`config.mk`:
```
export PLATFORM = asap7
export DESIGN_NAME = xprs_ctx
export DESIGN_NICKNAME = d
export VERILOG_FILES = /design/src/rtl/xprs_pkg.sv /design/src/rtl/xprs_ctx.sv
export SDC_FILE = /design/constraint.sdc
export NUM_CORES = 1
export LEC_CHECK = 0
export BUFFER_PORTS_ARGS = -buffer_cell BUFx3_ASAP7_75t_R
export CAP_MARGIN = 20
export CORE_AREA = 1.5 1.5 12.8 13
export CORNER = TC
export DETAILED_ROUTE_END_ITERATION = 10
export DIE_AREA = 0 0 14.3 14.5
export GPL_TIMING_DRIVEN = 0
export PLACE_DENSITY = 0.8
export RECOVER_POWER = 100
export SYNTH_ARGS = -nofsm -noshare
export SYNTH_HDL_FRONTEND = slang
export SYNTH_SLANG_ARGS = --single-unit
```
`constraint.sdc`:
```
# times in ps, capacitances in fF
create_clock -name clk_i -period 305 [get_ports clk_i]
set_clock_uncertainty 10 [all_clocks]
set_input_delay 61 -clock clk_i [delete_from_list [all_inputs] [get_ports clk_i]]
set_output_delay 61 -clock clk_i [all_outputs]
set_load 5 [all_outputs]
```
`src/rtl/xprs_pkg.sv`:
```
// Shared definitions for the register-file context save/restore engine:
// default data width, register address width and the FSM state encoding.
package xprs_pkg;

    localparam int XPRS_XLEN   = 64;
    localparam int XPRS_REG_AW = 5;

    typedef enum logic [1:0] {
        ST_IDLE    = 2'd0,
        ST_SAVE    = 2'd1,
        ST_DRAIN   = 2'd2,
        ST_RESTORE = 2'd3
    } xprs_state_e;

endpackage

```
`src/rtl/xprs_ctx.sv`:
```
// Context save/restore engine driving the integer register file (2R1W, x0 = 0).
// Optional macro XPRS_CTX_CHKSUM_EN adds chksum_o, the XOR of all transferred words.
module xprs_ctx
    import xprs_pkg::*;
#(
    parameter int XLEN      = XPRS_XLEN,
    parameter int FIRST_REG = 1,
    parameter int LAST_REG  = 31
) (
    input  logic                   clk_i,
    input  logic                   reset_ni,
    input  logic                   start_save_i,
    input  logic                   start_restore_i,
    input  logic                   abort_i,
    output logic                   busy_o,
    output logic                   done_o,
    output logic [XPRS_REG_AW-1:0] xrs1_o,
    input  logic [XLEN-1:0]        xq1_i,
    output logic [XPRS_REG_AW-1:0] xrd_o,
    output logic                   xwe_o,
    output logic [XLEN-1:0]        xd_o,
    output logic [XLEN-1:0]        sq_o,
    output logic                   svalid_o,
    input  logic                   sready_i,
    input  logic [XLEN-1:0]        sd_i,
    input  logic                   sdvalid_i,
    output logic                   sdready_o
`ifdef XPRS_CTX_CHKSUM_EN
    ,
    output logic [XLEN-1:0]        chksum_o
`endif
);

    localparam logic [XPRS_REG_AW-1:0] FIRST_IDX = XPRS_REG_AW'(FIRST_REG);
    localparam logic [XPRS_REG_AW-1:0] LAST_IDX  = XPRS_REG_AW'(LAST_REG);

    xprs_state_e            state_q, state_d;
    logic [XPRS_REG_AW-1:0] idx_q, idx_d;
    logic [XLEN-1:0]        sq_q, sq_d;
    logic                   svalid_q, svalid_d;
    logic                   done_q, done_d;
    logic                   save_load;
    logic                   restore_hs;
    logic                   start_any;

    // Abort beats every handshake, so neither the save register nor the write port may fire with it.
    assign start_any  = (state_q == ST_IDLE) && (start_save_i || start_restore_i);
    assign save_load  = (state_q == ST_SAVE) && !abort_i && (!svalid_q || sready_i);
    assign restore_hs = (state_q == ST_RESTORE) && !abort_i && sdvalid_i;

    always_ff @(posedge clk_i or negedge reset_ni) begin
        if (!reset_ni) begin
            state_q  <= ST_IDLE;
            idx_q    <= FIRST_IDX;
            sq_q     <= '0;
            svalid_q <= 1'b0;
            done_q   <= 1'b0;
        end else begin
            state_q  <= state_d;
            idx_q    <= idx_d;
            sq_q     <= sq_d;
            svalid_q <= svalid_d;
            done_q   <= done_d;
        end
    end

    always_comb begin
        state_d  = state_q;
        idx_d    = idx_q;
        sq_d     = sq_q;
        svalid_d = svalid_q;
        done_d   = 1'b0;
        unique case (state_q)
            ST_IDLE: begin
                if (start_save_i) begin
                    state_d = ST_SAVE;
                    idx_d   = FIRST_IDX;
                end else if (start_restore_i) begin
                    state_d = ST_RESTORE;
                    idx_d   = FIRST_IDX;
                end
            end
            ST_SAVE: begin
                if (abort_i) begin
                    state_d  = ST_IDLE;
                    idx_d    = FIRST_IDX;
                    svalid_d = 1'b0;
                end else if (save_load) begin
                    sq_d     = xq1_i;
                    svalid_d = 1'b1;
                    if (idx_q == LAST_IDX) begin
                        state_d = ST_DRAIN;
                    end else begin
                        idx_d = idx_q + 1'b1;
                    end
                end
            end
            ST_DRAIN: begin
                if (abort_i) begin
                    state_d  = ST_IDLE;
                    idx_d    = FIRST_IDX;
                    svalid_d = 1'b0;
                end else if (svalid_q && sready_i) begin
                    state_d  = ST_IDLE;
                    idx_d    = FIRST_IDX;
                    svalid_d = 1'b0;
                    done_d   = 1'b1;
                end
            end
            ST_RESTORE: begin
                if (abort_i) begin
                    state_d = ST_IDLE;
                    idx_d   = FIRST_IDX;
                end else if (restore_hs) begin
                    if (idx_q == LAST_IDX) begin
                        state_d = ST_IDLE;
                        idx_d   = FIRST_IDX;
                        done_d  = 1'b1;
                    end else begin
                        idx_d = idx_q + 1'b1;
                    end
                end
            end
            default: begin
                state_d  = ST_IDLE;
                idx_d    = FIRST_IDX;
                svalid_d = 1'b0;
            end
        endcase
    end

    assign busy_o    = (state_q != ST_IDLE);
    assign done_o    = done_q;
    assign sq_o      = sq_q;
    assign svalid_o  = svalid_q;
    assign xrs1_o    = (state_q == ST_SAVE) ? idx_q : '0;
    assign xrd_o     = (state_q == ST_RESTORE) ? idx_q : '0;
    assign xd_o      = (state_q == ST_RESTORE) ? sd_i : '0;
    assign xwe_o     = restore_hs;
    assign sdready_o = (state_q == ST_RESTORE);

`ifdef XPRS_CTX_CHKSUM_EN
    logic [XLEN-1:0] chksum_q;

    // Cleared on the start edge, then folds in each word exactly when it is transferred.
    always_ff @(posedge clk_i or negedge reset_ni) begin
        if (!reset_ni) begin
            chksum_q <= '0;
        end else if (start_any) begin
            chksum_q <= '0;
        end else if (save_load) begin
            chksum_q <= chksum_q ^ xq1_i;
        end else if (restore_hs) begin
            chksum_q <= chksum_q ^ sd_i;
        end
    end

    assign chksum_o = chksum_q;
`else
    logic unused_start;
    assign unused_start = start_any;
`endif

endmodule

```
Yosys cells after proc, flatten, opt, wreduce, memory -nomap -nowiden
Index checks and enable logic that the tools add are counted.

storage, ports and cells
  bits in registers = 73
  logic and storage cells = 69
  output and inout port bits = 143
  bits of input ports = 135

cells by class
  bitwise operators = 1
  reduce and logical (&&, ||, !) cells = 15
  add/sub/neg operators = 1
  equality and inequality tests = 11
  muxes and demuxes = 36

operators by type and width
  kind                 count
  $mux 64              1
  $mux 5               12
  $mux 2               10
  $pmux 5 s4           1
  $ne 3x3->1 const B   5
  $mux 1               9
  $pmux 2 s4           1
  $ne 3x2->1 const B   2
  $reduce_and 3->1     2
  $reduce_and 6->1     1
  $add 5x1->5 const B  1
  $eq 5x5->1 const B   1
  $logic_and 1x1->1    5
  $reduce_and 5->1     1
  $eq 2x2->1 const B   2
  $pmux 1 s2           2
  $reduce_bool 2->1    2
  $eq 2x1->1 const B   1
  $logic_not 1->1      2
  $logic_not 2->1      1
  $logic_or 1x1->1     1
  $not 1->1            1

Depth between registers and ports, before layout
Gate-level depths: netlist of the first run.

  depth in word-level cells = 6
  mapped depth = 7
  depth with buffers taken out = 5

Worst setup path after synthesis of the first run
Ideal clock, no wire load.

  path type = reg2out
  from = reg state_q[1]
  to = out xd_o[53]
  buffers on the path = 2
  stages on the path, launching flop included = 5
  arrival = 221.5 ps
  path slack = 12.5 ps
  required time = 234.0 ps
  cells stage by stage = DFFASRHQNx1 -> BUFx2 -> NOR2x1 -> BUFx2 -> AND2x2

between the ends
  word-level cells in the longest chain between the ends = 2

RTL lines
  item                    line             RTL
  from (decl)             xprs_ctx.sv:37   xprs_state_e state_q, state_d;
  from (signal assigned)  xprs_ctx.sv:59   state_q <= state_d;
  $eq 2x2->1              -
  net sdready_o           xprs_ctx.sv:27   output logic sdready_o
  $mux 64                 xprs_ctx.sv:138  assign xd_o = (state_q == ST_RESTORE) ? sd_i : '0;
  to (decl)               xprs_ctx.sv:21   output logic [XLEN-1:0] xd_o,

The timed path passes the listed nets, and every way through them passes these cells.

Worst setup path after layout of the first run
  from = reg state_q[1]
  to = out xd_o[24]

between the ends
  word-level cells in the longest chain between the ends = 2

RTL lines
  item        line
  $eq 2x2->1  xprs_ctx.sv:138
  $mux 64     xprs_ctx.sv:138

Every way passes these cells.

==> flow_summary.ini, run 1 <==
[die]
die_height_um = 14.5
coreArea_um2 = 128
pin_count = 278
initial_core_util_pct = 44.0
row_count = 42
die_w_um = 14.3
design.die.area_um2 = 207

[sta]
rsz0062_at_grt = true
finalHoldViolCount = 0
clock.fmax_mhz = 3090
setup_slack_ps = -19.0
setup_viol = 106
period_minus_slack_ps = 324
tightest_slew_ps = 319
period_share_pct = 106
slew_headroom_pct = 0.405
report.final.slew_viol_count = 0

[worst_setup_path]
end_kind = output pin
path_class = flip-flop to output pin
cp.arrival_ps = 253
crit_fanout = 10
cp.required_ps = 234
start_kind = flip-flop

[layout]
nets = 932
instances_no_fill = 883
antenna_cells = 0
drive_above_1_share_pct = 51.7
area_growth_pct = 62.5
final_cell_area_um2 = 91.5

[yosys]
ys_types = 32
yosysTopAreaCell = DFFASRHQNx1
synth_top_area_share_pct = 49.2
syn_avg_cell_area_um2 = 0.132
yosysSeqAreaShare_pct = 49.2
ys_warn_count = 1
syn_area_um2 = 56.3
ys_ff_latch = 73
synth_area_leaders = DFFASRHQNx1, AND2x2, NOR2x1
synth_cells = 428

[grt]
grt_pass1_wl_um = 2780
grt_max_degree = 74
grt_overflow = 0
m2_usage_pct = 20.4
grt_busiest_layer = M2
grt_usage_pct = 10.6
use_m4_pct = 9.74
grt_use_m3_pct = 18.3
grt_pass1_vias = 5081

[route]
dr.pass1.iters = 3
wl_m4_um = 399
routed_wl_um = 1840
ant_nets = 0
via_per_inst = 5.92
wl_m2_um = 563
drc = 0
vias = 5223
drtIter0Drc = 108
m3_length_um = 771
wl_per_cell_um = 2.08

[place]
dp_hpwl_um = 1480
portBuffers = 277
placed_area_um2 = 86.1
finalWeightedCongestion = 0.660
placedCellCount = 861

[clock_tree]
cts-hold-fix-buffers = 0
htreeDepth = 3
clk_pin_slew_ps = 21
clockRootBuffer = BUFx4
clk_latency_ps = 61
cts_buffers = 9
clkSinkCount = 73
cts_buffer_depth = 2
cts_tree = done

[pwr]
power_per_cell_area_nw_per_um2 = 23200
vdd_ir_drop_max_v = 0.0160
p_leak_nw = 82.8

[hold_path]
min_path_type = input port to flip-flop

[flow_run]
maxCapViolCount = 0

[run_status]
violations = setup timing
status = finished with violations
[power breakdown]
| part | switching [W] | internal, W |
|---|---|---|
| clock network | 0.0000863 | 0.0000889 |
| registers | 0.0000962 | 0.000468 |
| logic | 0.000768 | 0.000613 |
| total | 0.000950 | 0.00117 |
[Yosys cell counts, drive strengths merged]
master / count
INV: 78
AND2: 73
DFFASRHQN: 73
NOR2: 68
AO21: 66
BUF: 24
AND3: 11
NAND2: 5
OA21: 5
OA211: 4
AO221: 3
OR3: 3
OR4: 3
AOI22: 2
AND4: 1
AO22: 1
AO32: 1
AOI211: 1
AOI21: 1
NOR3: 1
OAI21: 1
OAI22: 1
OR2: 1
TIEHI: 1
[state kept, by name, indices dropped and copies added, names as in the netlist]
name and count:
sq_o 64, idx_q 5, state_q 2, done_o 1
svalid_o 1
[worst max-delay path: stages (launching register included)]
cell	delay (ps)
DFFASRHQNx1	68
BUFx6f	27
NOR2x2	16
BUFx3	29
AND2x2	25
BUFx3	24
[per-layer routing]
layer | up-vias | part of all wire (%)
M2 | 2610 | 31
M1 | 1973 | -
M4 | 112 | 22
M7 | - | 0
M5 | 0 | 5.5
M6 | 0 | 0
M3 | 528 | 42
[stage by stage]
| step | util [%] | worst slack [ps] | hold WS [ps] | setup TNS, ps | total power [W] |
|---|---|---|---|---|---|
| detailed placement | 67.3 | -17.6 | 51.9 | -745 | 0.00189 |
| global placement | 67.3 | -18.0 | 51.3 | -743 | 0.00188 |
| finish | 71.5 | -19.0 | 6.29 | -1081 | 0.00212 |
| CTS | 71.3 | -20.6 | 4.38 | -1073 | 0.00216 |
| floorplan | - | 12.5 | 24.3 | 0 | 0.00146 |
| global route | 71.5 | -32.6 | 0.838 | -2808 | 0.00220 |
[worst paths after layout]
kind / start / end / slack, ps / depth (start not counted)
worst min register to register: idx_q[3] / idx_q[3] / 53 / 1
worst min-delay path: xq1_i[58] / sq_o[58] / 6 / 2
worst max register to register: state_q[0] / sq_o[45] / -6 / 8
max in group asynchronous: reset_ni / idx_q[0] / 104 / 1
worst max-delay path: state_q[1] / xd_o[24] / -19 / 5
min in group asynchronous: reset_ni / sq_o[56] / 59 / 1
[final cells by class]
cell class / instances / area (um2)
Buffer: 24 / 2.70
Timing Repair Buffer: 285 / 25.9
Tie cell: 73 / 3.19
Fill cell: 683 / 36.5
Inverter: 78 / 3.51
Sequential cell: 73 / 27.7
Tap cell: 84 / 2.45
Clock buffer: 13 / 1.52
Multi-Input combinational cell: 253 / 24.5
[cells in the final DEF (no fill, tap or decap), types with 2 or more instances in the layout]
master	instances
NAND2x1	5
BUFx2	73
AND2x4	21
OR3x1	3
AO221x2	3
TIEHIx1	73
BUFx3	191
OA21x2	5
INVx1	76
AND2x2	52
BUFx8	3
DFFASRHQNx1	73
NOR2x1	67
OA211x2	4
BUFx6f	45
AOI22x1	2
AO21x1	66
OR4x1	3
NOR2x2	2
BUFx4	9
AND3x1	10
[repair_timing]
item,4_1_cts,5_1_grt
cloned,3,0
setup buffers,5,2
resized for setup,88,35
endpoints found under the setup margin,76,130
pin swaps,11,10
[kinds of logic after synthesis]
kind of cell / synth area share, %
AND/OR/NAND/NOR: 26.3
buffers and inverters: 9.69
AO/OA/AOI/OAI: 14.8
flip-flops: 49.2
other: 0.0777
Note: power is estimated with default switching activity, not from simulation.
==> run 2: changes to the inputs <==
- CORE_AREA: 1.5 1.5 12.8 13 -> 1 1 12.3 12.5
- DIE_AREA: 0 0 14.3 14.5 -> 0 0 13.3 13.5
==> flow_summary.ini, run 2 (synthesis gave the netlist of run 1 again) <==
[die]
initial_core_util_pct = 44.2
pin_count = 278
design.die.area_um2 = 180
row_count = 42
coreArea_um2 = 127
die_height_um = 13.5
die_w_um = 13.3

[layout]
antenna_cells = 0
largest_reg_flops = 64
final_cell_mix = BUFx3, INVx1, DFFASRHQNx1, TIEHIx1
nets = 943
drive_above_1_share_pct = 52.8
area_growth_pct = 67.3
final_util_pct = 73.9
layout_commonest_cell = BUFx3

[hold_path]
min_from = xq1_i[56]
hold_depth = 2
min_path_type = input port to flip-flop
worstHoldEndpoint = sq_o[56]

[pwr]
p_leak_nw = 87.4
power_per_cell_area_nw_per_um2 = 23700
vdd_ir_drop_max_v = 0.0154
p_total_w = 0.00223

[place]
dp_slack_ps = -16.0
dp_hpwl_um = 1330
portBuffers = 277
finalWeightedCongestion = 0.631

[grt]
grt_pass1_vias = 5311
grt_max_degree = 74
grt_pass1_wl_um = 2620
grt_overflow = 0
grt_usage_pct = 11.4

[sta]
setup_tns_ps = -1296
rsz0062_at_grt = true
finalHoldViolCount = 0
slew_headroom_pct = -10.7
setup_slack_ps = -24.0
report.final.slew_viol_count = 74
clock.fmax_mhz = 3040
period_share_pct = 108
period_minus_slack_ps = 329
setup_viol = 78
tightest_slew_ps = 354

[route]
vias = 5203
routed_wl_um = 1690
ant_nets = 0
drc = 0
wl_per_cell_um = 1.88
dr.pass1.iters = 4
drtIter0Drc = 71
via_per_inst = 5.80

[worst_setup_path]
path_class = flip-flop to output pin
reg2regPathDepth = 8
r2r_slack_ps = -4
r2r-end = idx_q[1]
end_kind = output pin
cp.arrival_ps = 258
cp.required_ps = 234
regToRegStartpoint = state_q[1]
start_kind = flip-flop
crit_fanout = 10

[clock_tree]
cts_buffers = 9
cts_buffer_depth = 2
clockRootBuffer = BUFx4
htreeDepth = 3
cts_tree = done
clk_latency_ps = 63
clk_pin_slew_ps = 24
clkSinkCount = 73

[run_status]
violations = slew limit, setup timing
status = finished with violations

[flow_run]
maxCapViolCount = 0
## run 2: timing repair
item	in CTS	in global routing
setup buffers	7	4
hold buffers	0	7
endpoints found under the setup margin	76	127
pin swaps	14	9
hold endpoints to repair	0	7
gates resized for setup	92	36
gates cloned	3	0
## run 2: routing by layer
metal	track usage, %	routed length (um)	up-vias
M1	-	-	1998
M2	22.7	535	2610
M3	21.0	734	482
M4	8.56	314	113
M5	4.39	99	0
M6	0	0	0
M7	0	0	-
## run 2: power breakdown
group          internal (W)  switching (W)
Clock              0.000117       0.000101
Combinational      0.000676       0.000771
Sequential         0.000467      0.0000981
Total               0.00126       0.000970
## run 2: per-stage QoR
| step | instances | hold slack [ps] | instance area, um2 |
|---|---|---|---|
| floorplan | 500 | 24.3 | 59.4 |
| global placement | 861 | 51.7 | 86.1 |
| detailed placement | 861 | 51.4 | 86.1 |
| CTS | 886 | 3.06 | 92.3 |
| global route | 897 | 0.00265 | 94.2 |
| finish | 897 | 4.39 | 94.2 |
## run 2: area by class of cell
type                       instances  area, um2
timing repair buffer             296       27.8
clock buffer                      14       1.85
sequential                        73       27.7
tie                               73       3.19
inverter                          78       3.51
tap                               84       2.45
multi-input combinational        253       24.7
fill                             641       33.2
buffer                            24       2.76
clock inverter                     2      0.190
## run 2: worst max-delay path by stage
stage	startpoint	endpoint	slack (ps)	cells after the start
after floorplan	state_q[1]	xd_o[53]	12	4
after global placement	state_q[1]	xwe_o	-15	5
after detailed placement	state_q[1]	xwe_o	-16	5
after CTS	state_q[1]	xwe_o	-22	5
after global routing	state_q[1]	xd_o[36]	-34	5
final	state_q[1]	xd_o[40]	-24	5
## run 2: worst max-delay path, cell delays in order (launching register included)
cell and delay, ps:
DFFASRHQNx1 70, BUFx6f 27, NOR2x2 18, BUFx3 30
AND2x2 24, BUFx3 23
